### src/rtl/scale_demux.sv
// ---------------------------------------------------------------------------
// scale_demux
//   Registered 1-to-2 demultiplexer. One input stream is steered to channel A
//   or channel B by sel_a. Each channel owns a one-entry holding register with
//   a valid/ready handshake and a saturating count of completed transfers.
//
// Ports
//   clk          rising-edge clock
//   rst_         asynchronous active-low reset
//   in_data      input word (WIDTH)
//   in_valid     in_data valid this cycle
//   sel_a        1: word goes to channel A, 0: word goes to channel B
//   in_ready     block accepts the word this cycle (combinational)
//   out_a        channel A data, registered (WIDTH)
//   out_a_valid  channel A holding register full
//   out_a_ready  channel A consumer accepts
//   out_b        channel B data, registered (WIDTH)
//   out_b_valid  channel B holding register full
//   out_b_ready  channel B consumer accepts
//   cnt_a        completed channel A transfers, saturating (CNT_W)
//   cnt_b        completed channel B transfers, saturating (CNT_W)
// ---------------------------------------------------------------------------
module scale_demux #(
   parameter int WIDTH = 1,
   parameter int CNT_W = 8
) (
   input  logic             clk,
   input  logic             rst_,
   input  logic [WIDTH-1:0] in_data,
   input  logic             in_valid,
   input  logic             sel_a,
   output logic             in_ready,
   output logic [WIDTH-1:0] out_a,
   output logic             out_a_valid,
   input  logic             out_a_ready,
   output logic [WIDTH-1:0] out_b,
   output logic             out_b_valid,
   input  logic             out_b_ready,
   output logic [CNT_W-1:0] cnt_a,
   output logic [CNT_W-1:0] cnt_b
);

   typedef enum logic {
      EMPTY = 1'b0,
      FULL  = 1'b1
   } chan_state_t;

   chan_state_t      state_a_p1, state_b_p1;
   logic [WIDTH-1:0] data_a_p1, data_b_p1;
   logic [CNT_W-1:0] cnt_a_p1, cnt_b_p1;

   logic ready_path_a, ready_path_b;
   logic in_accept;
   logic load_a, load_b;
   logic fire_a, fire_b;

   // Increment that sticks at the all-ones value instead of wrapping.
   function automatic logic [CNT_W-1:0] sat_inc(input logic [CNT_W-1:0] v);
      if (v == {CNT_W{1'b1}})
         return v;
      else
         return v + CNT_W'(1);
   endfunction

   // A channel can take a new word when it is empty or when its current word
   // leaves in the same cycle. Only the selected channel gates the input, so a
   // stalled unselected consumer never blocks the producer.
   assign ready_path_a = (state_a_p1 == EMPTY) | out_a_ready;
   assign ready_path_b = (state_b_p1 == EMPTY) | out_b_ready;
   assign in_ready     = sel_a ? ready_path_a : ready_path_b;
   assign in_accept    = in_valid & in_ready;

   assign load_a = in_accept &  sel_a;
   assign load_b = in_accept & ~sel_a;
   assign fire_a = (state_a_p1 == FULL) & out_a_ready;
   assign fire_b = (state_b_p1 == FULL) & out_b_ready;

   // Stage p0 -> p1: holding registers and transfer counters
   always_ff @(posedge clk or negedge rst_) begin
      if (!rst_) begin
         state_a_p1 <= EMPTY;
         state_b_p1 <= EMPTY;
         data_a_p1  <= '0;
         data_b_p1  <= '0;
         cnt_a_p1   <= '0;
         cnt_b_p1   <= '0;
      end else begin
         // A load while FULL only happens together with a fire, which keeps
         // the channel FULL with the new word (full-rate pass-through).
         if (load_a) begin
            data_a_p1  <= in_data;
            state_a_p1 <= FULL;
         end else if (fire_a) begin
            state_a_p1 <= EMPTY;
         end

         if (load_b) begin
            data_b_p1  <= in_data;
            state_b_p1 <= FULL;
         end else if (fire_b) begin
            state_b_p1 <= EMPTY;
         end

         if (fire_a)
            cnt_a_p1 <= sat_inc(cnt_a_p1);
         if (fire_b)
            cnt_b_p1 <= sat_inc(cnt_b_p1);
      end
   end

   assign out_a       = data_a_p1;
   assign out_b       = data_b_p1;
   assign out_a_valid = (state_a_p1 == FULL);
   assign out_b_valid = (state_b_p1 == FULL);
   assign cnt_a       = cnt_a_p1;
   assign cnt_b       = cnt_b_p1;

endmodule

### config.mk
export PLATFORM = asap7
export DESIGN_NAME = scale_demux
export DESIGN_NICKNAME = d
export VERILOG_FILES = /design/src/rtl/scale_demux.sv
export SDC_FILE = /design/constraint.sdc
export NUM_CORES = 1
export LEC_CHECK = 0
export ABC_AREA = 1
export BUFFER_PORTS_ARGS = -buffer_cell BUFx2_ASAP7_75t_R
export CORE_ASPECT_RATIO = 1.1
export CORE_MARGIN = 0.5
export CORE_UTILIZATION = 55
export CORNER = WC
export CTS_CLUSTER_SIZE = 25
export DETAILED_ROUTE_END_ITERATION = 7
export GPL_TIMING_DRIVEN = 1
export PLACE_DENSITY = 0.8
export SLEW_MARGIN = 10
export SYNTH_ARGS = -nofsm -noshare
export SYNTH_HDL_FRONTEND = slang
export SYNTH_SLANG_ARGS = --single-unit
### constraint.sdc
# times in ps, capacitances in fF
create_clock -name clk -period 590 [get_ports clk]
set_clock_uncertainty 15 [all_clocks]
set_input_delay 59 -clock clk [delete_from_list [all_inputs] [get_ports clk]]
set_output_delay 59 -clock clk [all_outputs]
set_load 5 [all_outputs]
-- Yosys cells after proc, flatten, opt, wreduce, memory -nomap -nowiden
Cells that the tools add are included.
- bits in registers: 20
- latch bits: 0
- bits in writable memories: 0
- bits in read-only memories: 0
- input port bits: 7
- output and inout port bits: 21
- word-level logic and storage cells: 31
- memories kept: 0
- add/sub/neg operators: 2
- multipliers: 0
- div/mod/pow operators: 0
- $lt $le $gt $ge: 0
- equality and inequality tests: 2
- shifts and indexed selects: 0
- muxes and demuxes: 5
- bitwise operators: 12
- reduce and logical (&&, ||, !) cells: 4
- operator list (cell ; count):
    adder 8 x 1 -> 8 bit, second input constant ; 2
    equality test 8 bit, second input constant ; 2
    bitwise AND 1 bit ; 5
    2-to-1 mux 1 bit ; 5
    inverter 1 bit ; 5
    AND reduction 2 bit ; 2
    nonzero test 2 bit ; 2
    bitwise OR 1 bit ; 2

-- Logic depth before layout (Yosys ltp)
Gate-level depths: netlist of the first run.
- word-level depth: 6
- gate-level depth with buffers: 6
- gate-level depth less buffers: 6

-- Worst setup path after synthesis of the first run
Ideal clock, no wire load.
- path kind: register to register
- start: reg cnt_a_p1[0], in the netlist cnt_a[0]
- end: reg cnt_a_p1[1], in the netlist cnt_a[1]
- setup time: 34.6 ps
- arrival time: 295.8 ps
- data required time: 540.4 ps
- setup slack: 244.6 ps
- cell stages (with the launch flop): 5
- buffers on the path: 0
- period minus slack after synthesis: 345.4 ps
- cells stage by stage: DFFASRHQNx1 INVx1 AND3x1 OAI21x1 XOR2x2
- word-level cells in the longest chain between the ends: 3
- elaborated cells between the ends (all ways): 4
- classes of those cells: add/sub: 1; eq/ne: 1; bitwise: 1; reduce/logical: 1
- ends and longest elaborated chain (item ; RTL line ; text):
    start, declared ; 50 ; logic [CNT_W-1:0] cnt_a_p1, cnt_b_p1;
    start signal, assigned ; 105 ; cnt_a_p1 <= sat_inc(cnt_a_p1);
    branches (longest 3 deep; another with adder 8 x 1 -> 8 bit) ; n/a ;
Several ways; the timed one is not identified.
A chain may end at the register's enable or synchronous reset.

-- Worst setup path after layout of the first run
- start: reg state_b_p1, in the netlist out_b_valid
- end: out in_ready
- word-level cells in the longest chain between the ends: 3
- ends and longest elaborated chain (item ; RTL line ; text):
    start, declared ; 48 ; chan_state_t state_a_p1, state_b_p1;
    start signal, assigned ; 82 ; state_b_p1 <= EMPTY;
    start signal, assigned ; 99 ; state_b_p1 <= FULL;
    start signal, assigned ; 101 ; state_b_p1 <= EMPTY;
    inverter 1 bit ; 69 ; assign ready_path_b = (state_b_p1 == EMPTY) | out_b_ready;
    bitwise OR 1 bit ; 69 ;
    2-to-1 mux 1 bit ; 70 ; assign in_ready = sel_a ? ready_path_a : ready_path_b;
    end, declared ; 32 ; output logic in_ready,
No other way between the ends.

==> impl_metrics.env, run 1 <==
export IMPL_fp_dieW_um=6.51
export IMPL_root_buffer="BUFx2"
export IMPL_final_common_cell="BUFx2"
export IMPL_netlist_top_cells_area="DFFASRHQNx1, NOR2x2, OAI21x1"
export IMPL_areaGrowthSynthToFinish_pct=24.8
export IMPL_fin_setup_tns_ps=0
export IMPL_power_leakage_nw=209
export IMPL_layout_common_cells="BUFx2, DFFASRHQNx1, TIEHIx1, INVx1, NOR2x1"
export IMPL_core_um2=32.4
export IMPL_async_flop_share_pct=100
export IMPL_clockBufferDepth=2
export IMPL_htree_num_levels=1
export IMPL_clk_pin_slew_ps=56
export IMPL_grt_overflow=0
export IMPL_ant_nets=0
export IMPL_cts_setup_buffers=0
export IMPL_cts_tree="done"
export IMPL_routed_wirelength_um=282
export IMPL_synth_main_ff_cell="DFFASRHQNx1"
export IMPL_finalNetCount=190
export IMPL_dr_pass1_iters=2
export IMPL_port_buffers=27
export IMPL_synth_yosys_seq_area_share_pct=41.3
export IMPL_placed_cell_area_um2=22.3
export IMPL_slew_headroom_pct=44.7
export IMPL_synth_seq_cells=20
export IMPL_dp_hpwl_um=224
export IMPL_worst_ir_drop_vdd_uv=4290
export IMPL_whs_ps=3.21
export IMPL_finalSetupViolCount=0
export IMPL_start_util_pct=56.7
export IMPL_gp_congestion=0.486
export IMPL_clkSinkCount=20
export IMPL_yosysUniqueCellTypes=25
export IMPL_drive_gt1_share_pct=37.4
export IMPL_num_vias=1220
export IMPL_final_util_pct=70.7
export IMPL_gr_usage_m3_pct=17.5
export IMPL_grt_pass1_vias=1261
export IMPL_fin_crit_sh_pct=69.9
export IMPL_final_max_slew_viol_count=0
export IMPL_place_inst=219
export IMPL_rows=22
export IMPL_top_usage_layer="M2"
export IMPL_rsz0062_at_grt="no"
export IMPL_die_area_um2=46.0
export IMPL_grt_usage_pct=8.39
export IMPL_grt_max_degree=21
export IMPL_worstMarginPinSlew_ps=177
export IMPL_syn_inst=130
export IMPL_postLayoutCellArea_um2=22.9
export IMPL_synth_top_area_share_pct=41.3
export IMPL_hold_violations=0
export IMPL_die_height_um=7.06
export IMPL_power_density_nw_per_um2=7270
export IMPL_wl_per_cell_um=1.25
export IMPL_final_min_clock_period_ps=412
export IMPL_regToRegSetupSlack_ps=193
export IMPL_start_kind="flip-flop"
export IMPL_crit_path_end_kind="output pin"
export IMPL_grt_pass1_wl_um=505
export IMPL_yosysTopAreaCell="DFFASRHQNx1"
export IMPL_syn_avg_cell_area_um2=0.141
export IMPL_fin_cells=226
export IMPL_numCtsBuffers=3
export IMPL_netlist_area_um2=18.4
export IMPL_drtIter0Drc=15
export IMPL_drc_errors=0
export IMPL_clock_fmax_mhz=2430
export IMPL_clkLatencyLatePin_ps=69
export IMPL_hold_class="input pin to flip-flop"
export IMPL_grt_use_m2_pct=18.6
export IMPL_cap_viol_max_count=0
export IMPL_use_m4_pct=2.12
export IMPL_outcome="finished clean"
export IMPL_avgViaCountPerCell=5.40
export IMPL_crit_fanout=4
export IMPL_cp_data_arrival_time_ps=338
export IMPL_antenna_cells=0
export IMPL_io_pins=28
export IMPL_cp_required_ps=516
export IMPL_crit_type="flip-flop to output pin"
export IMPL_yosys_warnings=1
## metal layers
layer	up-vias	wire length (um)
M1	484	-
M2	657	103
M3	60	150
M4	19	17
M5	0	11
M6	0	0
M7	-	0
## stage by stage
step                power, mW  worst slack, ps
floorplan               0.131              245
global placement        0.148              212
detailed placement      0.150              204
CTS                     0.168              175
global route            0.173              165
finish                  0.167              178
## worst max-delay path: stages, from the launching register on
cell	delay (ps)
DFFASRHQNx1	124
INVx1	47
AO21x1	40
OAI21x1	17
BUFx2	43
## what timing repair did
item                      4_1_cts  5_1_grt
gates resized for setup         0        0
hold endpoints to repair       22        2
hold buffers                    2        1
## path summary, 6_finish.rpt
kind | from | to | cells after the start
setup / recovery | out_b_valid | in_ready | 4
hold / removal | sel_a | out_a_valid | 2
hold reg to reg | cnt_a[7] | cnt_a[7] | 2
max in group asynchronous | rst_ | out_b_valid | 2
min in group asynchronous | rst_ | cnt_b[5] | 2
setup reg to reg | cnt_a[0] | cnt_a[2] | 5
## layout make-up
type | instances | area (um^2)
Timing Repair Buffer | 30 | 2.19
Inverter | 28 | 1.40
Fill cell | 184 | 9.48
Tap cell | 44 | 1.28
Tie cell | 20 | 0.875
Sequential cell | 20 | 7.58
Clock buffer | 4 | 0.394
Multi-Input combinational cell | 80 | 9.20
## power by group
part / leakage (nW) / switching, mW / internal (mW)
clock: 6.13 / 0.00965 / 0.00855
sequential: 47.1 / 0.0141 / 0.0447
combinational: 156 / 0.0574 / 0.0322
total: 209 / 0.0811 / 0.0854
## registers in the layout, indices dropped and copies added (netlist names)
| register | flops |
|---|---|
| out_a | 1 |
| out_a_valid | 1 |
| cnt_a | 8 |
| cnt_b | 8 |
| out_b_valid | 1 |
| out_b | 1 |
## cell usage after synthesis (2+ instances only)
cell type,count
AND2x2,5
NAND3x1,2
NAND2x2,3
DFFASRHQNx1,20
NOR2x2,9
NOR2x1,11
AOI21x1,8
NOR3x1,3
AND3x1,3
NAND2x1,8
AO21x1,8
OAI21x1,9
XOR2x2,4
INVx2,9
INVx1,18
## kinds of logic after synthesis
kind of cell / Yosys count / synth area share (%)
compound gates: 29 / 17.9
buf+inv: 29 / 8.41
other cells: 1 / 0.238
simple gates: 46 / 27.8
flops: 20 / 41.3
xor+xnor: 5 / 4.44
No activity file was read; power rests on OpenSTA's default activity.
==> run 2: changes to the inputs <==
--- a/config.mk
+++ b/config.mk
@@ -9,12 +9,12 @@
 export BUFFER_PORTS_ARGS = -buffer_cell BUFx2_ASAP7_75t_R
 export CORE_ASPECT_RATIO = 1.1
 export CORE_MARGIN = 0.5
-export CORE_UTILIZATION = 55
+export CORE_UTILIZATION = 50
 export CORNER = WC
 export CTS_CLUSTER_SIZE = 25
 export DETAILED_ROUTE_END_ITERATION = 7
 export GPL_TIMING_DRIVEN = 1
-export PLACE_DENSITY = 0.8
+export PLACE_DENSITY = 0.77
 export SLEW_MARGIN = 10
 export SYNTH_ARGS = -nofsm -noshare
 export SYNTH_HDL_FRONTEND = slang
==> constraint.sdc (replaced) <==
# times in ps, capacitances in fF
create_clock -name clk -period 350 [get_ports clk]
set_clock_uncertainty 15 [all_clocks]
set_input_delay 35 -clock clk [delete_from_list [all_inputs] [get_ports clk]]
set_output_delay 35 -clock clk [all_outputs]
set_load 5 [all_outputs]
==> impl_metrics.env, run 2 (synthesis gave the netlist of run 1 again) <==
export IMPL_die_height_um=7.36
export IMPL_cts_tree="done"
export IMPL_grt_pass1_wl_um=519
export IMPL_clockBufferDepth=2
export IMPL_start_kind="flip-flop"
export IMPL_power_density_nw_per_um2=11800
export IMPL_finalNetCount=208
export IMPL_ant_nets=0
export IMPL_htree_num_levels=1
export IMPL_fp_dieW_um=6.78
export IMPL_port_buffers=27
export IMPL_num_vias=1278
export IMPL_top_usage_layer="M3"
export IMPL_worstReg2RegEnd="cnt_b[1]"
export IMPL_grt_use_m2_pct=17.2
export IMPL_cp_data_arrival_time_ps=377
export IMPL_clkSinkCount=20
export IMPL_rsz0062_at_grt="yes"
export IMPL_final_common_cell="BUFx2"
export IMPL_final_min_clock_period_ps=347
export IMPL_drive_gt1_share_pct=44.5
export IMPL_rr_worst_depth=7
export IMPL_crit_fanout=10
export IMPL_routed_wirelength_um=296
export IMPL_layout_common_cells="BUFx2, DFFASRHQNx1, TIEHIx1, INVx1"
export IMPL_core_um2=35.5
export IMPL_gp_congestion=0.480
export IMPL_dr_pass1_iters=2
export IMPL_clk_pin_slew_ps=56
export IMPL_clkLatencyLatePin_ps=71
export IMPL_start_util_pct=51.7
export IMPL_grt_overflow=0
export IMPL_power_total_mw=0.289
export IMPL_gr_usage_m3_pct=18.7
export IMPL_crit_type="flip-flop to flip-flop"
export IMPL_startpoint="cnt_b[5]"
export IMPL_grt_max_degree=21
export IMPL_outcome="finished clean"
export IMPL_nFillCells=202
export IMPL_regToRegSetupSlack_ps=3
export IMPL_numCtsBuffers=3
export IMPL_antenna_cells=0
export IMPL_whs_ps=2.60
export IMPL_grt_pass1_vias=1327
export IMPL_use_m4_pct=1.51
export IMPL_cap_viol_max_count=0
export IMPL_drtIter0Drc=7
export IMPL_worstMarginPinSlew_ps=141
export IMPL_avgViaCountPerCell=5.20
export IMPL_rows=23
export IMPL_die_area_um2=49.9
export IMPL_final_util_pct=68.7
export IMPL_areaGrowthSynthToFinish_pct=32.9
export IMPL_hold_violations=0
export IMPL_worst_ir_drop_vdd_uv=8020
export IMPL_root_buffer="BUFx2"
export IMPL_grt_usage_pct=8.35
export IMPL_crit_path_end_kind="flip-flop"
export IMPL_io_pins=28
export IMPL_cp_required_ps=380
export IMPL_hold_class="input pin to asynchronous set/reset pin"
export IMPL_drc_errors=0
export IMPL_clock_fmax_mhz=2880
export IMPL_finalSetupViolCount=0
export IMPL_slew_headroom_pct=56.0
export IMPL_fin_crit_sh_pct=99.1
export IMPL_power_leakage_nw=233
export IMPL_dp_hpwl_um=240
export IMPL_final_max_slew_viol_count=0
export IMPL_r2r_start="cnt_b[5]"
export IMPL_wl_per_cell_um=1.20
run 2: report_power, final:
group          switching, mW  total (mW)  internal [mW]
registers             0.0189      0.0943         0.0753
logic                  0.105       0.170         0.0648
clock network         0.0167      0.0246        0.00792
total                  0.141       0.289          0.148
run 2: repair_timing:
item | 4_1_cts | 5_1_grt
hold endpoints to repair | 25 | 0
resized for setup | 3 | 7
hold buffers | 10 | 0
setup buffers | 2 | 2
setup endpoints to repair | 4 | 10
cloned | 0 | 0
pin swaps | 0 | 1
run 2: how the worst max path moves through the flow:
stage / cells past startpoint / endpoint
5_1_grt: 7 / cnt_b[1]
2_1_floorplan: 4 / cnt_a[1]
6_report: 7 / cnt_b[1]
3_5_place_dp: 6 / cnt_b[1]
4_1_cts: 3 / cnt_b[5]
3_3_place_gp: 6 / cnt_b[1]
run 2: final cells by class:
cell class                 instances  area (um^2)  share of cell area, %
clock buffer                       3        0.219                  0.896
clock inverter                     1       0.0729                  0.299
inverter                          28         1.46                   5.97
multi-input combinational         80         9.20                   37.7
sequential                        20         7.58                   31.1
tap                               46         1.34                   5.50
tie                               20        0.875                   3.58
timing repair buffer              48         3.66                   15.0
run 2: per-layer routing:
| layer | routed length, um | vias up |
|---|---|---|
| M5 | 12 | 0 |
| M6 | 0 | 0 |
| M1 | - | 520 |
| M3 | 164 | 57 |
| M2 | 103 | 684 |
| M7 | 0 | - |
| M4 | 16 | 17 |
run 2: critical path, stage by stage (launching register included):
cell	delay [ps]
DFFASRHQNx1	103
BUFx2	40
NOR2x1	24
NAND2x2	22
NOR2x2	20
NAND2x2	33
AND2x2	49
NOR2x2	16
run 2: stage by stage:
stage	instance area [um^2]	setup WS, ps	instances	setup TNS [ps]
2_1_floorplan	19.2	4.58	149	0
3_3_place_gp	22.9	22.4	228	0
3_5_place_dp	22.9	15.7	228	0
4_1_cts	24.2	0.222	244	0
5_1_grt	24.4	-7.17	246	-22.2
6_report	24.4	2.98	246	0
